===== src/rtl/easyaxi_rd_slv_pkg.sv =====
// Shared AXI widths, encodings and request types for the EASYAXI read slave.
package easyaxi_rd_slv_pkg;
  localparam int AXI_ID_W    = 4;
  localparam int AXI_ADDR_W  = 32;
  localparam int AXI_DATA_W  = 32;
  localparam int AXI_LEN_W   = 8;
  localparam int AXI_SIZE_W  = 3;
  localparam int AXI_BURST_W = 2;
  localparam int AXI_RESP_W  = 2;

  localparam logic [AXI_BURST_W-1:0] AXI_BURST_FIXED = 2'b00;
  localparam logic [AXI_BURST_W-1:0] AXI_BURST_INCR  = 2'b01;
  localparam logic [AXI_BURST_W-1:0] AXI_BURST_WRAP  = 2'b10;
  localparam logic [AXI_BURST_W-1:0] AXI_BURST_RSVD  = 2'b11;

  localparam logic [AXI_SIZE_W-1:0] AXI_SIZE_1B = 3'd0;
  localparam logic [AXI_SIZE_W-1:0] AXI_SIZE_2B = 3'd1;
  localparam logic [AXI_SIZE_W-1:0] AXI_SIZE_4B = 3'd2;
  localparam logic [AXI_SIZE_W-1:0] AXI_SIZE_8B = 3'd3;

  localparam logic [AXI_RESP_W-1:0] AXI_RESP_OKAY   = 2'b00;
  localparam logic [AXI_RESP_W-1:0] AXI_RESP_SLVERR = 2'b10;
  localparam logic [AXI_RESP_W-1:0] AXI_RESP_DECERR = 2'b11;

  // widest beat the data bus can carry, as an arsize value
  localparam int AXI_MAX_SIZE = $clog2(AXI_DATA_W / 8);

  typedef enum logic [1:0] {ST_IDLE, ST_WAIT, ST_DATA} rd_state_e;

  typedef struct packed {
    logic [AXI_ID_W-1:0]    id;
    logic [AXI_ADDR_W-1:0]  addr;
    logic [AXI_LEN_W-1:0]   len;
    logic [AXI_SIZE_W-1:0]  size;
    logic [AXI_BURST_W-1:0] burst;
  } ar_req_t;
endpackage


===== src/rtl/easyaxi_rd_if.sv =====
// AR/R channel bundle between the EASYAXI read master and slave.
interface easyaxi_rd_if;
  import easyaxi_rd_slv_pkg::*;

  logic                   axi_slv_arvalid;
  logic                   axi_slv_arready;
  logic [AXI_ID_W-1:0]    axi_slv_arid;
  logic [AXI_ADDR_W-1:0]  axi_slv_araddr;
  logic [AXI_LEN_W-1:0]   axi_slv_arlen;
  logic [AXI_SIZE_W-1:0]  axi_slv_arsize;
  logic [AXI_BURST_W-1:0] axi_slv_arburst;
  logic                   axi_slv_rvalid;
  logic                   axi_slv_rready;
  logic [AXI_ID_W-1:0]    axi_slv_rid;
  logic [AXI_DATA_W-1:0]  axi_slv_rdata;
  logic [AXI_RESP_W-1:0]  axi_slv_rresp;
  logic                   axi_slv_rlast;

  modport slv (
    input  axi_slv_arvalid, axi_slv_arid, axi_slv_araddr, axi_slv_arlen,
           axi_slv_arsize, axi_slv_arburst, axi_slv_rready,
    output axi_slv_arready, axi_slv_rvalid, axi_slv_rid, axi_slv_rdata,
           axi_slv_rresp, axi_slv_rlast
  );

  modport mst (
    output axi_slv_arvalid, axi_slv_arid, axi_slv_araddr, axi_slv_arlen,
           axi_slv_arsize, axi_slv_arburst, axi_slv_rready,
    input  axi_slv_arready, axi_slv_rvalid, axi_slv_rid, axi_slv_rdata,
           axi_slv_rresp, axi_slv_rlast
  );
endinterface


===== src/rtl/easyaxi_burst_addr.sv =====
// Next beat address and burst legality for one AXI read burst descriptor.
module easyaxi_burst_addr
  import easyaxi_rd_slv_pkg::*;
(
  input  logic [AXI_ADDR_W-1:0]  addr,
  input  logic [AXI_LEN_W-1:0]   len,
  input  logic [AXI_SIZE_W-1:0]  size,
  input  logic [AXI_BURST_W-1:0] burst,
  output logic [AXI_ADDR_W-1:0]  next_addr,
  output logic                   slverr
);
  logic [AXI_ADDR_W-1:0] bytes, total, base;
  logic                  wrap_len_ok;

  always_comb begin
    bytes = AXI_ADDR_W'(1) << size;
    total = (AXI_ADDR_W'(len) + AXI_ADDR_W'(1)) << size;
    base  = addr & ~(total - AXI_ADDR_W'(1));
    case (burst)
      AXI_BURST_FIXED: next_addr = addr;
      AXI_BURST_INCR:  next_addr = (addr & ~(bytes - AXI_ADDR_W'(1))) + bytes;
      AXI_BURST_WRAP:  next_addr = base | ((addr + bytes) & (total - AXI_ADDR_W'(1)));
      default:         next_addr = addr;
    endcase
    wrap_len_ok = (len == AXI_LEN_W'(1)) || (len == AXI_LEN_W'(3)) ||
                  (len == AXI_LEN_W'(7)) || (len == AXI_LEN_W'(15));
    slverr = (burst == AXI_BURST_RSVD) ||
             ((burst == AXI_BURST_WRAP) && !wrap_len_ok) ||
             (size > AXI_SIZE_W'(AXI_MAX_SIZE));
  end
endmodule


===== src/rtl/easyaxi_rd_slv.sv =====
// AXI read slave: queues AR requests in order and replays each as an R burst
// whose data is the beat address, after a fixed first-beat latency.
module easyaxi_rd_slv
  import easyaxi_rd_slv_pkg::*;
#(
  parameter int                    OST_DEPTH  = 16,
  parameter int                    RD_LATENCY = 2,
  parameter logic [AXI_ADDR_W-1:0] ADDR_LIMIT = 'h100
) (
  input logic       clk,
  input logic       rst_n,
  easyaxi_rd_if.slv axi
);
  localparam int PW = $clog2(OST_DEPTH);
  localparam logic [3:0] LAT0 = 4'(RD_LATENCY);

  // ---------------- AR queue ----------------
  logic [PW:0] set_ptr, clr_ptr;
  logic        full, empty, push, pop;
  ar_req_t     mem [OST_DEPTH];
  ar_req_t     head, push_req;
  rd_state_e   state;

  assign full  = (set_ptr[PW] != clr_ptr[PW]) && (set_ptr[PW-1:0] == clr_ptr[PW-1:0]);
  assign empty = (set_ptr == clr_ptr);
  assign axi.axi_slv_arready = ~full;
  assign push = axi.axi_slv_arvalid & ~full;
  assign pop  = (state == ST_IDLE) & ~empty;
  assign head = mem[clr_ptr[PW-1:0]];

  assign push_req = '{id:    axi.axi_slv_arid,
                      addr:  axi.axi_slv_araddr,
                      len:   axi.axi_slv_arlen,
                      size:  axi.axi_slv_arsize,
                      burst: axi.axi_slv_arburst};

  always_ff @(posedge clk) begin
    if (push) mem[set_ptr[PW-1:0]] <= push_req;
  end

  always_ff @(posedge clk or negedge rst_n) begin
    if (!rst_n) begin
      set_ptr <= '0;
      clr_ptr <= '0;
    end else begin
      if (push) set_ptr <= set_ptr + 1'b1;
      if (pop)  clr_ptr <= clr_ptr + 1'b1;
    end
  end

  // ---------------- burst engine ----------------
  ar_req_t               w_req, cur;
  logic                  w_slverr, slverr;
  logic [AXI_LEN_W-1:0]  beat_cnt;
  logic [3:0]            lat_cnt;
  logic [AXI_ADDR_W-1:0] next_addr;
  logic                  rvalid, rlast;
  logic [AXI_ID_W-1:0]   rid;
  logic [AXI_DATA_W-1:0] rdata;
  logic [AXI_RESP_W-1:0] rresp;

  // while idle the checker looks at the queue head so a zero-latency pop
  // can present beat 0 with its response already resolved
  assign cur = (state == ST_IDLE) ? head : w_req;

  easyaxi_burst_addr u_addr (
    .addr      (cur.addr),
    .len       (cur.len),
    .size      (cur.size),
    .burst     (cur.burst),
    .next_addr (next_addr),
    .slverr    (slverr)
  );

  function automatic logic [AXI_RESP_W-1:0] beat_resp(input logic [AXI_ADDR_W-1:0] a,
                                                      input logic se);
    if (se)                   return AXI_RESP_SLVERR;
    else if (a >= ADDR_LIMIT) return AXI_RESP_DECERR;
    else                      return AXI_RESP_OKAY;
  endfunction

  function automatic logic [AXI_DATA_W-1:0] beat_data(input logic [AXI_ADDR_W-1:0] a,
                                                      input logic se);
    return (se || (a >= ADDR_LIMIT)) ? '0 : AXI_DATA_W'(a);
  endfunction

  always_ff @(posedge clk or negedge rst_n) begin
    if (!rst_n) begin
      state    <= ST_IDLE;
      w_req    <= '0;
      w_slverr <= 1'b0;
      beat_cnt <= '0;
      lat_cnt  <= '0;
      rvalid   <= 1'b0;
      rid      <= '0;
      rdata    <= '0;
      rresp    <= '0;
      rlast    <= 1'b0;
    end else begin
      case (state)
        ST_IDLE: begin
          if (!empty) begin
            w_req    <= head;
            w_slverr <= slverr;
            beat_cnt <= '0;
            lat_cnt  <= LAT0;
            if (RD_LATENCY == 0) begin
              state  <= ST_DATA;
              rvalid <= 1'b1;
              rid    <= head.id;
              rdata  <= beat_data(head.addr, slverr);
              rresp  <= beat_resp(head.addr, slverr);
              rlast  <= (head.len == '0);
            end else begin
              state <= ST_WAIT;
            end
          end
        end
        ST_WAIT: begin
          lat_cnt <= lat_cnt - 4'd1;
          if (lat_cnt == 4'd1) begin
            state  <= ST_DATA;
            rvalid <= 1'b1;
            rid    <= w_req.id;
            rdata  <= beat_data(w_req.addr, w_slverr);
            rresp  <= beat_resp(w_req.addr, w_slverr);
            rlast  <= (w_req.len == '0);
          end
        end
        ST_DATA: begin
          if (axi.axi_slv_rready) begin
            if (rlast) begin
              state  <= ST_IDLE;
              rvalid <= 1'b0;
              rlast  <= 1'b0;
            end else begin
              w_req.addr <= next_addr;
              beat_cnt   <= beat_cnt + 1'b1;
              rdata      <= beat_data(next_addr, w_slverr);
              rresp      <= beat_resp(next_addr, w_slverr);
              rlast      <= ((beat_cnt + 1'b1) == w_req.len);
            end
          end
        end
        default: state <= ST_IDLE;
      endcase
    end
  end

  assign axi.axi_slv_rvalid = rvalid;
  assign axi.axi_slv_rid    = rid;
  assign axi.axi_slv_rdata  = rdata;
  assign axi.axi_slv_rresp  = rresp;
  assign axi.axi_slv_rlast  = rlast;
endmodule

===== src/flat_wrapper.sv =====
// flat-port wrapper written by rule: the top's interface ports become plain ports
module easyaxi_rd_slv_flat import easyaxi_rd_slv_pkg::*;
#(
  parameter int                    OST_DEPTH  = 16,
  parameter int                    RD_LATENCY = 2,
  parameter logic [AXI_ADDR_W-1:0] ADDR_LIMIT = 'h100
)
  (clk, rst_n, axi_axi_slv_arvalid, axi_axi_slv_arid, axi_axi_slv_araddr, axi_axi_slv_arlen, axi_axi_slv_arsize, axi_axi_slv_arburst, axi_axi_slv_rready, axi_axi_slv_arready, axi_axi_slv_rvalid, axi_axi_slv_rid, axi_axi_slv_rdata, axi_axi_slv_rresp, axi_axi_slv_rlast);
  easyaxi_rd_if axi_i ();
  input logic clk;
  input logic rst_n;
  input wire logic [$bits(axi_i.axi_slv_arvalid)-1:0] axi_axi_slv_arvalid;
  input wire logic [$bits(axi_i.axi_slv_arid)-1:0] axi_axi_slv_arid;
  input wire logic [$bits(axi_i.axi_slv_araddr)-1:0] axi_axi_slv_araddr;
  input wire logic [$bits(axi_i.axi_slv_arlen)-1:0] axi_axi_slv_arlen;
  input wire logic [$bits(axi_i.axi_slv_arsize)-1:0] axi_axi_slv_arsize;
  input wire logic [$bits(axi_i.axi_slv_arburst)-1:0] axi_axi_slv_arburst;
  input wire logic [$bits(axi_i.axi_slv_rready)-1:0] axi_axi_slv_rready;
  output wire logic [$bits(axi_i.axi_slv_arready)-1:0] axi_axi_slv_arready;
  output wire logic [$bits(axi_i.axi_slv_rvalid)-1:0] axi_axi_slv_rvalid;
  output wire logic [$bits(axi_i.axi_slv_rid)-1:0] axi_axi_slv_rid;
  output wire logic [$bits(axi_i.axi_slv_rdata)-1:0] axi_axi_slv_rdata;
  output wire logic [$bits(axi_i.axi_slv_rresp)-1:0] axi_axi_slv_rresp;
  output wire logic [$bits(axi_i.axi_slv_rlast)-1:0] axi_axi_slv_rlast;
  assign axi_i.axi_slv_arvalid = axi_axi_slv_arvalid;
  assign axi_i.axi_slv_arid = axi_axi_slv_arid;
  assign axi_i.axi_slv_araddr = axi_axi_slv_araddr;
  assign axi_i.axi_slv_arlen = axi_axi_slv_arlen;
  assign axi_i.axi_slv_arsize = axi_axi_slv_arsize;
  assign axi_i.axi_slv_arburst = axi_axi_slv_arburst;
  assign axi_i.axi_slv_rready = axi_axi_slv_rready;
  assign axi_axi_slv_arready = axi_i.axi_slv_arready;
  assign axi_axi_slv_rvalid = axi_i.axi_slv_rvalid;
  assign axi_axi_slv_rid = axi_i.axi_slv_rid;
  assign axi_axi_slv_rdata = axi_i.axi_slv_rdata;
  assign axi_axi_slv_rresp = axi_i.axi_slv_rresp;
  assign axi_axi_slv_rlast = axi_i.axi_slv_rlast;
  easyaxi_rd_slv #(.OST_DEPTH(OST_DEPTH), .RD_LATENCY(RD_LATENCY), .ADDR_LIMIT(ADDR_LIMIT)) u_core (.clk(clk), .rst_n(rst_n), .axi(axi_i));
endmodule

===== config.mk =====
export PLATFORM = asap7
export DESIGN_NAME = easyaxi_rd_slv_flat
export DESIGN_NICKNAME = d
export VERILOG_FILES = /design/src/rtl/easyaxi_rd_slv_pkg.sv /design/src/rtl/easyaxi_rd_if.sv /design/src/rtl/easyaxi_burst_addr.sv /design/src/rtl/easyaxi_rd_slv.sv /design/src/flat_wrapper.sv
export SDC_FILE = /design/constraint.sdc
export NUM_CORES = 1
export LEC_CHECK = 0
export ABC_CLOCK_PERIOD_IN_PS = 910
export BUFFER_PORTS_ARGS = -buffer_cell BUFx2_ASAP7_75t_R
export CAP_MARGIN = 20
export CORE_MARGIN = 0.75
export CORE_UTILIZATION = 60
export CORNER = BC
export CTS_BUF_LIST = BUFx16f_ASAP7_75t_R
export DETAILED_ROUTE_END_ITERATION = 16
export PLACE_DENSITY = 0.77
export SYNTH_ARGS = -nofsm -noshare
export SYNTH_HDL_FRONTEND = slang
export SYNTH_HIERARCHICAL = 1
export SYNTH_MINIMUM_KEEP_SIZE = 0
export SYNTH_SLANG_ARGS = --single-unit

===== constraint.sdc =====
# times in ps, capacitances in fF
create_clock -name clk -period 910 [get_ports clk]
set_input_delay 45.5 -clock clk [delete_from_list [all_inputs] [get_ports clk]]
set_output_delay 45.5 -clock clk [all_outputs]
set_load 2 [all_outputs]

==> results.json, run 1 <==
{
  "gp_congestion": 0.580,
  "grt_busiest_layer": "M2",
  "finalCriticalPeriod_ps": 821,
  "finalSetupViolCount": 0,
  "fin_area_um2": 639,
  "drive_above_1_share_pct": 23.4,
  "report.final.hold_viol_count": 0,
  "period_share_pct": 90.2,
  "crit_required_ps": 962,
  "timing_max_transition_violations_final": 0,
  "unrepaired_setup_endpoints_after_global_routing": "false",
  "vdd.ir_drop.worst_mv": 5.09,
  "regToRegStartpoint": "u_core/clr_ptr[1]$_DFFE_PN0P_",
  "ff2ff_path_depth": 21,
  "part_of_the_yosys_area_used_for_sequential_elements_pct": 41.3,
  "r2r_end": "u_core/axi.axi_slv_rdata[4]$_DFFE_PN0P_",
  "core_area_mm2": 0.00105,
  "final_nets": 4780,
  "hold_start": "axi_axi_slv_araddr[15]",
  "groute.layer.m2.usage_pct": 34.5,
  "max_cap_viol_count": 0,
  "cts_tree": "built",
  "clk_transition_reported_paths_ps": 21,
  "n_antenna_cell": 0,
  "design.portCount": 94,
  "number_of_input_and_output_port_buffers_inserted": 69,
  "detailedPlacementHpwl_um": 7610,
  "worstHoldEndpoint": "u_core/mem[0][28]$_DFFE_PP_",
  "syn_to_final_growth_pct": 0.438,
  "synth.avg_cell_area_um2": 0.130,
  "tritoncts_num_sinks": 874,
  "skew_ps": 11.2,
  "cts_setup_buffers": 0,
  "global_route.overflow_total": 0,
  "synthArstFlopShare_pct": 10.3,
  "clk_root_buffer_cell": "BUFx16f_ASAP7_75t_R",
  "die_h_um": 34.1,
  "synth_flop_cell": "DFFHQNx1_ASAP7_75t_R",
  "grt_use_m3_pct": 27.1,
  "post_cts_resized": 0,
  "postSynthRegisterBits": 874,
  "worst_skew_pair_later_pin_latency_ps": 73,
  "critical_path_class": "register to register",
  "worst_hold_path.num_cells": 2,
  "critical_path_sink_type": "register",
  "result_of_the_run": "finished clean",
  "area_of_the_mapped_netlist_um2": 636,
  "design.die.area_mm2": 0.00116,
  "drc": 0,
  "dr.pass1.iters": 6,
  "number_of_standard_cell_rows_in_the_floorplan": 120,
  "achievable-frequency_mhz": 1220,
  "startpoint_type": "register",
  "timing.hold.ws_ps": 5.48,
  "worstMarginPinSlew_ps": 239,
  "grt_use_m4_pct": 2.61,
  "r2r_setup_slack_ps": 89,
  "groute.usage.overall_pct": 13.6,
  "ctsLongestPathBuffers": 3,
  "wl_per_cell_um": 2.66,
  "leakage_uw": 0.387,
  "max_slew_margin_pct": 25.3,
  "dpl_cell_area_um2": 619,
  "synthesis.instances": 4888,
  "clock_tree.htree_level_count": 2,
  "ys.warnings.count": 34,
  "post_drt_via_cell_ratio": 8.34,
  "number_of_library_cell_types_mapped_by_synthesis": 49,
  "p_per_area_mw_per_mm2": 10100,
  "cts_buffers": 45,
  "hold_crit_path_type": "input port to register",
  "grt_first_pass_wirelength_um": 20200,
  "start_util_pct": 60.4,
  "grt_max_degree": 141,
  "vias_in_the_first_global_route": 36500,
  "totalWireLength_um": 13500,
  "crit_fanout": 49,
  "worst-endpoint-arrival_ps": 873,
  "detailroute.via_count": 42200,
  "drt_first_iter_violations": 1074,
  "die-width_um": 34.1,
  "fin_tns_setup_ps": 0,
  "route.antenna.remaining_nets": 0
}
[logic make-up (layout without fill, tap and decap cells)]
kind of cell           count (synthesis)  after routing  synth area share [%]
buffers and inverters                657            419                  7.85
other                                  2            114                0.0137
AND/OR/NAND/NOR                     1663           1663                  23.3
AO/OA/AOI/OAI                       1635           1635                  26.1
flip-flops                           874            874                  41.3
XOR/XNOR                              57             57                  1.45
[synthesized netlist by cell type (3+ instances only)]
cell | instances | share of area (%)
BUFx2_ASAP7_75t_R | 334 | 3.8
OAI21x1_ASAP7_75t_R | 22 | 0.40
XOR2x2_ASAP7_75t_R | 17 | 0.43
AND5x1_ASAP7_75t_R | 15 | 0.27
BUFx3_ASAP7_75t_R | 54 | 0.74
BUFx6f_ASAP7_75t_R | 21 | 0.48
AO22x1_ASAP7_75t_R | 81 | 1.7
AO21x2_ASAP7_75t_R | 152 | 2.4
DFFASRHQNx1_ASAP7_75t_R | 90 | 5.4
NAND2x2_ASAP7_75t_R | 3 | 0.069
AOI211x1_ASAP7_75t_R | 6 | 0.16
NOR3x1_ASAP7_75t_R | 5 | 0.13
OA33x2_ASAP7_75t_R | 17 | 0.39
OR4x1_ASAP7_75t_R | 20 | 0.32
OA21x2_ASAP7_75t_R | 156 | 2.5
AOI22x1_ASAP7_75t_R | 40 | 0.92
OR5x1_ASAP7_75t_R | 14 | 0.26
AO221x1_ASAP7_75t_R | 35 | 0.80
OR2x2_ASAP7_75t_R | 17 | 0.23
INVx1_ASAP7_75t_R | 202 | 1.4
XNOR2x2_ASAP7_75t_R | 33 | 0.83
AND3x1_ASAP7_75t_R | 105 | 1.4
AO21x1_ASAP7_75t_R | 898 | 12
OA31x2_ASAP7_75t_R | 4 | 0.14
OR3x1_ASAP7_75t_R | 54 | 0.74
AO32x1_ASAP7_75t_R | 12 | 0.22
AOI21x1_ASAP7_75t_R | 41 | 0.75
NOR2x1_ASAP7_75t_R | 754 | 10
BUFx12f_ASAP7_75t_R | 25 | 1.0
AO222x2_ASAP7_75t_R | 5 | 0.14
NAND3x1_ASAP7_75t_R | 5 | 0.13
XOR2x1_ASAP7_75t_R | 5 | 0.14
NAND2x1_ASAP7_75t_R | 305 | 4.2
AND4x1_ASAP7_75t_R | 42 | 0.67
OA211x2_ASAP7_75t_R | 155 | 2.8
DFFHQNx1_ASAP7_75t_R | 784 | 36
BUFx4f_ASAP7_75t_R | 21 | 0.38
AO211x2_ASAP7_75t_R | 6 | 0.22
AND2x2_ASAP7_75t_R | 320 | 4.4
[layout make-up]
| cell class | instances | area (um^2) |
|---|---|---|
| tap | 301 | 8.78 |
| tie | 114 | 4.99 |
| multi-input combinational | 3355 | 325 |
| fill | 5454 | 414 |
| inverter | 202 | 8.86 |
| clock inverter | 36 | 3.22 |
| timing repair buffer | 135 | 11.0 |
| clock buffer | 46 | 14.8 |
| sequential | 874 | 263 |
[through the flow]
| step | utilization (%) | std cells | setup slack (ps) | power, uW |
|---|---|---|---|---|
| 2_1_floorplan | - | 5000 | 296 | 5270 |
| 3_3_place_gp | 58.7 | 4946 | 112 | 5410 |
| 3_5_place_dp | 58.7 | 4947 | 103 | 5430 |
| 4_1_cts | 60.7 | 5063 | 93.1 | 6420 |
| 5_1_grt | 60.7 | 5063 | 68.7 | 6610 |
| 6_report | 60.7 | 5063 | 89.2 | 6430 |
[flip-flops by register name, indices dropped and copies added (netlist names), 2 cells and up]
| signal | flops |
|---|---|
| u_core/w_req | 49 |
| u_core/lat_cnt | 4 |
| u_core/axi.axi_slv_rdata | 8 |
| u_core/beat_cnt | 8 |
| u_core/clr_ptr | 5 |
| u_core/mem | 784 |
| u_core/state | 2 |
| u_core/set_ptr | 5 |
| u_core/axi.axi_slv_rid | 4 |
| u_core/axi.axi_slv_rresp | 2 |
[report_power, final]
group          switching [uW]  internal (uW)  total (uW)  leakage, uW
Clock                     534            485        1020       0.0171
Combinational             904           1280        2180        0.241
Sequential                511           2720        3230        0.130
[critical path, stage by stage, from the launching register on]
cell and delay, ps:
DFFASRHQNx1_ASAP7_75t_R 83, INVx1_ASAP7_75t_R 69, AND2x2_ASAP7_75t_R 84, AO22x1_ASAP7_75t_R 40, OR3x1_ASAP7_75t_R 22, NAND2x1_ASAP7_75t_R 18
OA21x2_ASAP7_75t_R 57, INVx1_ASAP7_75t_R 55, OA31x2_ASAP7_75t_R 29, AND3x1_ASAP7_75t_R 19, AO221x1_ASAP7_75t_R 27, OR4x2_ASAP7_75t_R 39
OR4x1_ASAP7_75t_R 29, OR2x2_ASAP7_75t_R 22, AND5x1_ASAP7_75t_R 19, OR4x1_ASAP7_75t_R 30, OR4x1_ASAP7_75t_R 27, OR5x1_ASAP7_75t_R 36
NOR3x1_ASAP7_75t_R 15, AND2x2_ASAP7_75t_R 26, AO32x1_ASAP7_75t_R 19, OA21x2_ASAP7_75t_R 16
[worst max-delay path by stage]
| stage | start | to | slack [ps] | depth (start not counted) |
|---|---|---|---|---|
| floorplan | u_core/clr_ptr[1]$_DFFE_PN0P_ | u_core/axi.axi_slv_rdata[0]$_DFFE_PN0P_ | 296 | 24 |
| global placement | u_core/clr_ptr[1]$_DFFE_PN0P_ | u_core/axi.axi_slv_rdata[3]$_DFFE_PN0P_ | 112 | 21 |
| detailed placement | u_core/clr_ptr[1]$_DFFE_PN0P_ | u_core/axi.axi_slv_rdata[4]$_DFFE_PN0P_ | 103 | 21 |
| CTS | u_core/clr_ptr[1]$_DFFE_PN0P_ | u_core/axi.axi_slv_rdata[5]$_DFFE_PN0P_ | 93 | 21 |
| global route | u_core/clr_ptr[1]$_DFFE_PN0P_ | u_core/axi.axi_slv_rdata[4]$_DFFE_PN0P_ | 69 | 21 |
| finish | u_core/clr_ptr[1]$_DFFE_PN0P_ | u_core/axi.axi_slv_rdata[4]$_DFFE_PN0P_ | 89 | 21 |
[layer usage]
layer | up-vias | wire length [um]
M4 | 192 | 1620
M5 | 2 | 258
M2 | 23300 | 5200
M6 | 0 | 2
M1 | 16100 | -
M7 | - | 0
M3 | 2708 | 6380
[what timing repair did]
action,in CTS,in global routing
endpoints found under the hold margin,271,0
hold buffers,34,0
setup endpoints to repair,0,0
[layout by cell type (no fill, tap or decap), types with 7 or more instances in the layout]
| cell type | synthesis | layout |
|---|---|---|
| AND2x2_ASAP7_75t_R | 320 | 319 |
| BUFx16f_ASAP7_75t_R | 0 | 47 |
| OR3x1_ASAP7_75t_R | 54 | 54 |
| OAI21x1_ASAP7_75t_R | 22 | 22 |
| OA21x2_ASAP7_75t_R | 156 | 156 |
| INVx1_ASAP7_75t_R | 202 | 210 |
| AO32x1_ASAP7_75t_R | 12 | 12 |
| OR4x1_ASAP7_75t_R | 20 | 20 |
| DFFHQNx1_ASAP7_75t_R | 784 | 784 |
| INVx3_ASAP7_75t_R | 0 | 8 |
| BUFx3_ASAP7_75t_R | 54 | 23 |
| AOI22x1_ASAP7_75t_R | 40 | 40 |
| INVx2_ASAP7_75t_R | 0 | 10 |
| OR2x2_ASAP7_75t_R | 17 | 17 |
| OA211x2_ASAP7_75t_R | 155 | 155 |
| AO22x1_ASAP7_75t_R | 81 | 81 |
| BUFx6f_ASAP7_75t_R | 21 | 8 |
| AO21x2_ASAP7_75t_R | 152 | 152 |
| OR5x1_ASAP7_75t_R | 14 | 14 |
| AND3x4_ASAP7_75t_R | 0 | 7 |
| XNOR2x2_ASAP7_75t_R | 33 | 33 |
| AND3x1_ASAP7_75t_R | 105 | 98 |
| BUFx2_ASAP7_75t_R | 334 | 103 |
| TIELOx1_ASAP7_75t_R | 1 | 24 |
| OA33x2_ASAP7_75t_R | 17 | 17 |
| XOR2x2_ASAP7_75t_R | 17 | 17 |
| NAND2x1_ASAP7_75t_R | 305 | 304 |
| AND5x1_ASAP7_75t_R | 15 | 14 |
| DFFASRHQNx1_ASAP7_75t_R | 90 | 90 |
| NOR2x1_ASAP7_75t_R | 754 | 753 |
| AO21x1_ASAP7_75t_R | 898 | 898 |
| AO221x1_ASAP7_75t_R | 35 | 35 |
| AND4x1_ASAP7_75t_R | 42 | 37 |
| AOI21x1_ASAP7_75t_R | 41 | 41 |
| TIEHIx1_ASAP7_75t_R | 1 | 90 |
Note: power is estimated with default switching activity, not from simulation.
==> run 2: changes to the inputs <==
Settings changed: CORE_UTILIZATION 60 to 25, HOLD_SLACK_MARGIN set to 15.0, PLACE_DENSITY 0.77 to 0.39.
==> run 2 against run 1 <==
Compared with the run above: global-route usage down 5.9 points; largest power group unchanged; sequential share of layout area down 1.3 points; count of clock-buffer cells in the layout up 7; register-to-register slack better by 33 ps; largest cell class unchanged; critical path type unchanged.
==> results.json, run 2 (synthesis results as in run 1) <==
{
  "result_of_the_run": "finished clean",
  "cts_buffers": 50,
  "fin_tns_setup_ps": 0,
  "totalWireLength_um": 17900,
  "clock_tree.htree_level_count": 2,
  "vias_in_the_first_global_route": 37600,
  "critical_path_sink_type": "register",
  "n_antenna_cell": 0,
  "critical_path_class": "register to register",
  "clk_transition_reported_paths_ps": 15,
  "gp_congestion": 0.540,
  "wl_m2_um": 8530,
  "fillerInstances": 11300,
  "detailroute.via_count": 42900,
  "max_slew_margin_pct": 4.94,
  "number_of_standard_cell_rows_in_the_floorplan": 186,
  "unrepaired_setup_endpoints_after_global_routing": "false",
  "crit_fanout": 51,
  "routed-wl-m4_um": 785,
  "global_route.overflow_total": 0,
  "crit_required_ps": 966,
  "final_cell_mix": "AO21x1_ASAP7_75t_R, DFFHQNx1_ASAP7_75t_R, NOR2x1_ASAP7_75t_R",
  "hold_crit_path_type": "input port to register",
  "critical-path-top-delay-family": "simple AND/OR/NAND/NOR gates",
  "m3_length_um": 8340,
  "clk_root_buffer_cell": "BUFx16f_ASAP7_75t_R",
  "cts_tree": "built",
  "die-width_um": 52.0,
  "worstMarginPinSlew_ps": 304,
  "post_drt_via_cell_ratio": 7.83,
  "max_cap_viol_count": 0,
  "die_h_um": 52.0,
  "syn_to_final_growth_pct": 3.65,
  "number_of_input_and_output_port_buffers_inserted": 69,
  "critPathBufInv": 3,
  "finalCriticalPeriod_ps": 788,
  "design.die.area_mm2": 0.00270,
  "start_util_pct": 25.1,
  "vdd.ir_drop.worst_mv": 3.36,
  "detailedPlacementHpwl_um": 10200,
  "worst_skew_pair_later_pin_latency_ps": 75,
  "drt_first_iter_violations": 953,
  "ctsLongestPathBuffers": 3,
  "report.final.hold_viol_count": 0,
  "wl_per_cell_um": 3.27,
  "layout.cells.most_common": "AO21x1_ASAP7_75t_R",
  "leakage_uw": 0.397,
  "period_share_pct": 86.6,
  "p_per_area_mw_per_mm2": 9950,
  "max_stage_delay_ps": 91,
  "post_place_setup_slack_ps": 127,
  "worst-endpoint-arrival_ps": 844,
  "route.antenna.remaining_nets": 0,
  "startpoint_type": "register",
  "skew_ps": 9.59,
  "grt_max_degree": 126,
  "achievable-frequency_mhz": 1270,
  "tritoncts_num_sinks": 874,
  "postLayoutSetupSlackWorst_ps": 122,
  "largest_register_ff_count": 784,
  "design.portCount": 94,
  "final_nets": 4939,
  "drive_above_1_share_pct": 25.8,
  "grt_first_pass_wirelength_um": 25300,
  "finalSetupViolCount": 0,
  "crit_slowest_cell": "DFFASRHQNx1_ASAP7_75t_R",
  "core_area_mm2": 0.00253,
  "groute.usage.overall_pct": 7.70,
  "critical_path_cell_sequence": "INVx3 -> BUFx3 -> BUFx3 -> NAND2x1 -> OA211x2 -> OR4x1 -> AO222x2 -> OA21x2 -> OA21x2 -> AO21x1 -> AND5x1 -> AO21x2 -> AND4x1 -> AND5x1 -> AND4x1 -> AND4x1 -> XOR2x1 -> OR4x1 -> OR5x1 -> NOR3x1 -> AND2x2 -> AO32x1 -> OA21x2",
  "cts_setup_buffers": 0,
  "drc": 0,
  "timing_max_transition_violations_final": 0,
  "dr.pass1.iters": 4
}
==> run 2: cell types whose count changed in the layout (fill, tap and decap cells not counted), sizes merged <==
cell     delta
BUF       +161
CKINVDC     -2
INV         +6
==> run 2: power breakdown <==
group	total [uW]	leakage (uW)	switching [uW]	internal [uW]
Sequential	3230	0.130	509	2720
Combinational	2230	0.249	936	1300
Clock	1100	0.0186	556	546
==> run 2: repair_timing <==
| item | in CTS | in global routing |
|---|---|---|
| hold buffers | 166 | 0 |
| hold endpoints to repair | 827 | 0 |
| resized for setup | 0 | 0 |
| endpoints found under the setup margin | 0 | 0 |
==> run 2: per-layer routing <==
metal | vias up | part of all wire, % | track usage (%)
M6 | 0 | 0 | 0
M2 | 24900 | 48 | 20.0
M4 | 157 | 4.4 | 1.11
M1 | 16400 | - | -
M7 | - | 0 | 0
M3 | 1516 | 46 | 15.2
M5 | 0 | 1.6 | 0.976
==> run 2: stage by stage <==
stage	std cells	hold WS, ps	area, um^2	total power [uW]	utilization (%)
after floorplan	5000	28.6	641	5270	-
after global placement	5228	41.7	628	5470	24.8
after detailed placement	5228	41.9	628	5470	24.8
after CTS	5487	15.1	660	6600	26.0
after global routing	5487	22.5	660	6790	26.0
final	5487	28.2	660	6560	26.0
==> run 2: final timing paths <==
check	start	to	slack (ps)	cells past startpoint
hold reg to reg	u_core/axi.axi_slv_rresp[0]$_DFFE_PN0P_	u_core/axi.axi_slv_rresp[0]$_DFFE_PN0P_	41	1
hold / removal	axi_axi_slv_araddr[7]	u_core/mem[10][20]$_DFFE_PP_	28	4
setup reg to reg	u_core/clr_ptr[0]$_DFFE_PN0P_	u_core/axi.axi_slv_rdata[1]$_DFFE_PN0P_	122	23
min in group asynchronous	rst_n	u_core/w_req[48]$_DFFE_PN0P_	35	5
setup / recovery	u_core/clr_ptr[0]$_DFFE_PN0P_	u_core/axi.axi_slv_rdata[1]$_DFFE_PN0P_	122	23
max in group asynchronous	rst_n	u_core/w_req[32]$_DFFE_PN0P_	815	5
==> run 2: final cells by class <==
cell class | count | area (um^2) | area share, %
multi-input combinational | 3355 | 325 | 49.2
sequential | 874 | 263 | 39.8
timing repair buffer | 289 | 22.6 | 3.42
clock buffer | 53 | 17.0 | 2.58
tap | 560 | 16.3 | 2.48
inverter | 202 | 8.88 | 1.35
tie | 114 | 4.99 | 0.756
clock inverter | 40 | 2.32 | 0.351
==> run 2: worst reg2reg max path, delay by kind of cell (launching register included) <==
kind                      cells  stage delay, ps
AOI/OAI and AO/OA             8             178
xor gates and xnor gates      1              11
buffers and inverters         3             173
DFF                           1              91
and+or+nand+nor              11             319
==> run 3: changes to the inputs <==
Settings changed: CORE_UTILIZATION 25 to 40, GPL_ROUTABILITY_DRIVEN set to 0, PLACE_DENSITY 0.39 to 0.55, SYNTH_HIERARCHICAL 1 to not set, SYNTH_MINIMUM_KEEP_SIZE 0 to not set.
==> run 3 against run 2 <==
Compared with the run above: the run now ends with max-slew violations unresolved; register-to-register slack better by 9 ps; die area is 34% lower; first-iteration DRC count is 15% higher; wire length is 5.8% lower; design area is 3.4% higher; via count is 6.8% higher; largest cell class unchanged; highest routed layer unchanged.
==> results.json, run 3 <==
{
  "result_of_the_run": "finished, violations left",
  "failed_checks": "max-slew violations",
  "number_of_standard_cell_rows_in_the_floorplan": 150,
  "vdd.ir_drop.worst_mv": 4.33,
  "finalCriticalPeriod_ps": 779,
  "clock_tree.htree_level_count": 2,
  "drive_above_1_share_pct": 21.5,
  "worst-endpoint-arrival_ps": 832,
  "groute.usage.overall_pct": 11.1,
  "achievable-frequency_mhz": 1280,
  "number_of_input_and_output_port_buffers_inserted": 69,
  "die_h_um": 42.2,
  "ys_top_cells_by_area": "DFFHQNx1_ASAP7_75t_R, AO21x1_ASAP7_75t_R, NOR2x1_ASAP7_75t_R",
  "sw_frac_of_total_pct": 39.0,
  "crit_required_ps": 963,
  "postSynthRegisterBits": 874,
  "p_per_area_mw_per_mm2": 14800,
  "leakage_uw": 0.399,
  "crit_slowest_cell": "OR4x1_ASAP7_75t_R",
  "clk_transition_reported_paths_ps": 17,
  "core_area_mm2": 0.00165,
  "design.portCount": 94,
  "die-width_um": 42.2,
  "combPwrFrac_pct": 54.8,
  "critical_path_cell_sequence": "BUFx6f -> BUFx16f -> BUFx6f -> AND2x2 -> AOI21x1 -> AOI211x1 -> AO211x2 -> AO32x1 -> OR4x1 -> OAI21x1 -> AO211x2 -> AO221x1 -> OR4x1 -> OR5x1 -> AND5x1 -> AND5x1 -> AND5x2 -> AO221x1 -> OA21x2",
  "worstMarginPinSlew_ps": 342,
  "post-synth-top-area-cell": "DFFHQNx1_ASAP7_75t_R",
  "total_switching_power_uw": 3930,
  "post_drt_via_cell_ratio": 8.24,
  "cts_tree": "built",
  "synth.avg_cell_area_um2": 0.127,
  "report.final.hold_viol_count": 0,
  "r2r_setup_slack_ps": 131,
  "sequential_power_share_pct": 34.5,
  "ys.warnings.count": 1,
  "area_of_the_mapped_netlist_um2": 662,
  "detailroute.via_count": 45900,
  "grt_first_pass_wirelength_um": 24400,
  "timing_max_transition_violations_final": 33,
  "max_cap_viol_count": 0,
  "finalSetupViolCount": 0,
  "unrepaired_setup_endpoints_after_global_routing": "false",
  "critical_path_class": "register to register",
  "vias_in_the_first_global_route": 39300,
  "ctsLongestPathBuffers": 3,
  "clock_power_share_pct": 10.7,
  "drt_first_iter_violations": 1095,
  "synth_flop_cell": "DFFHQNx1_ASAP7_75t_R",
  "max_slew_margin_pct": -6.78,
  "design.die.area_mm2": 0.00178,
  "crit_fanout": 91,
  "cts_buffers": 48,
  "worst_skew_pair_later_pin_latency_ps": 74,
  "clk_root_buffer_cell": "BUFx16f_ASAP7_75t_R",
  "layout.cells.most_common": "AO21x1_ASAP7_75t_R",
  "max_stage_delay_ps": 55,
  "synthesis.instances": 5223,
  "fin_tns_setup_ps": 0,
  "fin_cells": 5566,
  "critical_path_sink_type": "register",
  "grt_max_degree": 118,
  "n_antenna_cell": 0,
  "part_of_the_yosys_area_used_for_sequential_elements_pct": 39.7,
  "synthArstFlopShare_pct": 10.3,
  "startpoint_type": "register",
  "drc": 0,
  "power_uw": 10100,
  "skew_ps": 11.8,
  "syn_to_final_growth_pct": 3.05,
  "detailedPlacementHpwl_um": 9920,
  "internal_power_uw": 6130,
  "tritoncts_num_sinks": 874,
  "dp_cells": 5351,
  "cts_setup_buffers": 0,
  "largest_register_ff_count": 784,
  "wl_per_cell_um": 3.04,
  "global_route.overflow_total": 0,
  "critPathBufInv": 3,
  "dr.pass1.iters": 4,
  "critical-path-top-delay-family": "simple AND/OR/NAND/NOR gates",
  "synth_top_cell_area_share_pct": 34.6,
  "start_util_pct": 40.2,
  "period_share_pct": 85.6,
  "totalWireLength_um": 16900,
  "yosys.cell_count.top_type": "AO21x1_ASAP7_75t_R",
  "post_cts_resized": 0,
  "final_nets": 5203,
  "number_of_library_cell_types_mapped_by_synthesis": 55,
  "route.antenna.remaining_nets": 0,
  "post_synth_most_frequent_cells": "AO21x1_ASAP7_75t_R, NOR2x1_ASAP7_75t_R, DFFHQNx1_ASAP7_75t_R",
  "hold_crit_path_type": "input port to async pin",
  "final_cell_mix": "AO21x1_ASAP7_75t_R, NOR2x1_ASAP7_75t_R, DFFHQNx1_ASAP7_75t_R"
}
[run 3: cell types whose count changed in the layout (fill, tap and decap cells not counted), moves of 66 or more]
cell	change
OA211x2_ASAP7_75t_R	+121
AND2x2_ASAP7_75t_R	-92
AO22x1_ASAP7_75t_R	-66
NAND2x1_ASAP7_75t_R	+97
AO21x1_ASAP7_75t_R	+113
AO21x2_ASAP7_75t_R	-151
NOR2x1_ASAP7_75t_R	+67
INVx1_ASAP7_75t_R	+103
[run 3: worst paths after layout]
path                                                           endpoint                          start  cells after the start
worst max-delay path            u_core.axi.axi_slv_rdata[3]$_DFFE_PN0P_  u_core.clr_ptr[1]$_DFFE_PN0P_                     19
worst min-delay path                       u_core.w_req[40]$_DFFE_PN0P_                          rst_n                      4
worst max register to register  u_core.axi.axi_slv_rdata[3]$_DFFE_PN0P_  u_core.clr_ptr[1]$_DFFE_PN0P_                     19
worst min register to register              u_core.w_req[2]$_DFFE_PN0P_    u_core.w_req[2]$_DFFE_PN0P_                      1
max in group asynchronous                   u_core.w_req[0]$_DFFE_PN0P_                          rst_n                      5
min in group clk                            u_core.mem[8][23]$_DFFE_PP_         axi_axi_slv_araddr[10]                      4
[run 3: stage by stage]
| step | instance area [um^2] | setup slack, ps | utilization (%) | hold slack (ps) |
|---|---|---|---|---|
| floorplan | 666 | 394 | - | 28.6 |
| global placement | 653 | 182 | 39.6 | 39.1 |
| detailed placement | 653 | 185 | 39.6 | 39.4 |
| CTS | 681 | 160 | 41.4 | 15.3 |
| global route | 682 | 127 | 41.4 | 20.4 |
| finish | 682 | 131 | 41.4 | 27.0 |
[run 3: final cells by class]
type | instances | area, um^2
clock buffers | 51 | 16.4
clock inverters | 39 | 3.18
fillers | 8139 | 965
inverters | 308 | 13.6
multi-input cells | 3568 | 351
flip-flops and latches | 874 | 263
well taps | 376 | 11.0
tie cells | 114 | 4.99
repair buffers | 236 | 19.2
[run 3: tightest hold or removal path: stages]
cell	delay, ps
BUFx2_ASAP7_75t_R	10
BUFx2_ASAP7_75t_R	12
BUFx2_ASAP7_75t_R	12
BUFx2_ASAP7_75t_R	34
[run 3: timing repair]
item / 4_1_cts / 5_1_grt
hold endpoints to repair: 834 / 0
endpoints found under the setup margin: 0 / 0
hold buffers: 123 / 0
[run 3: power by group through the flow]
stage / registers [uW] / clock network (uW) / logic, uW
after floorplan: 3440 / 0 / 4930
after global placement: 3520 / 0 / 5410
after detailed placement: 3520 / 0 / 5430
after CTS: 3470 / 1090 / 5460
after global routing: 3510 / 1130 / 5740
final: 3470 / 1080 / 5520
[run 3: layer usage]
metal	vias to the layer above	routed length, um	global-route usage [%]
M5	0	219	1.17
M6	0	0	0
M3	2225	7890	21.9
M7	-	0	0
M2	26000	7490	29.1
M4	180	1310	2.05
M1	17500	-	-
[run 3: kinds of logic after synthesis]
kind of cell	Yosys count	share of synthesized area [%]
xor+xnor	43	1.04
simple gates	1833	25.0
other cells	2	0.0132
compound gates	1692	26.7
flops	874	39.7
buf+inv	779	7.55
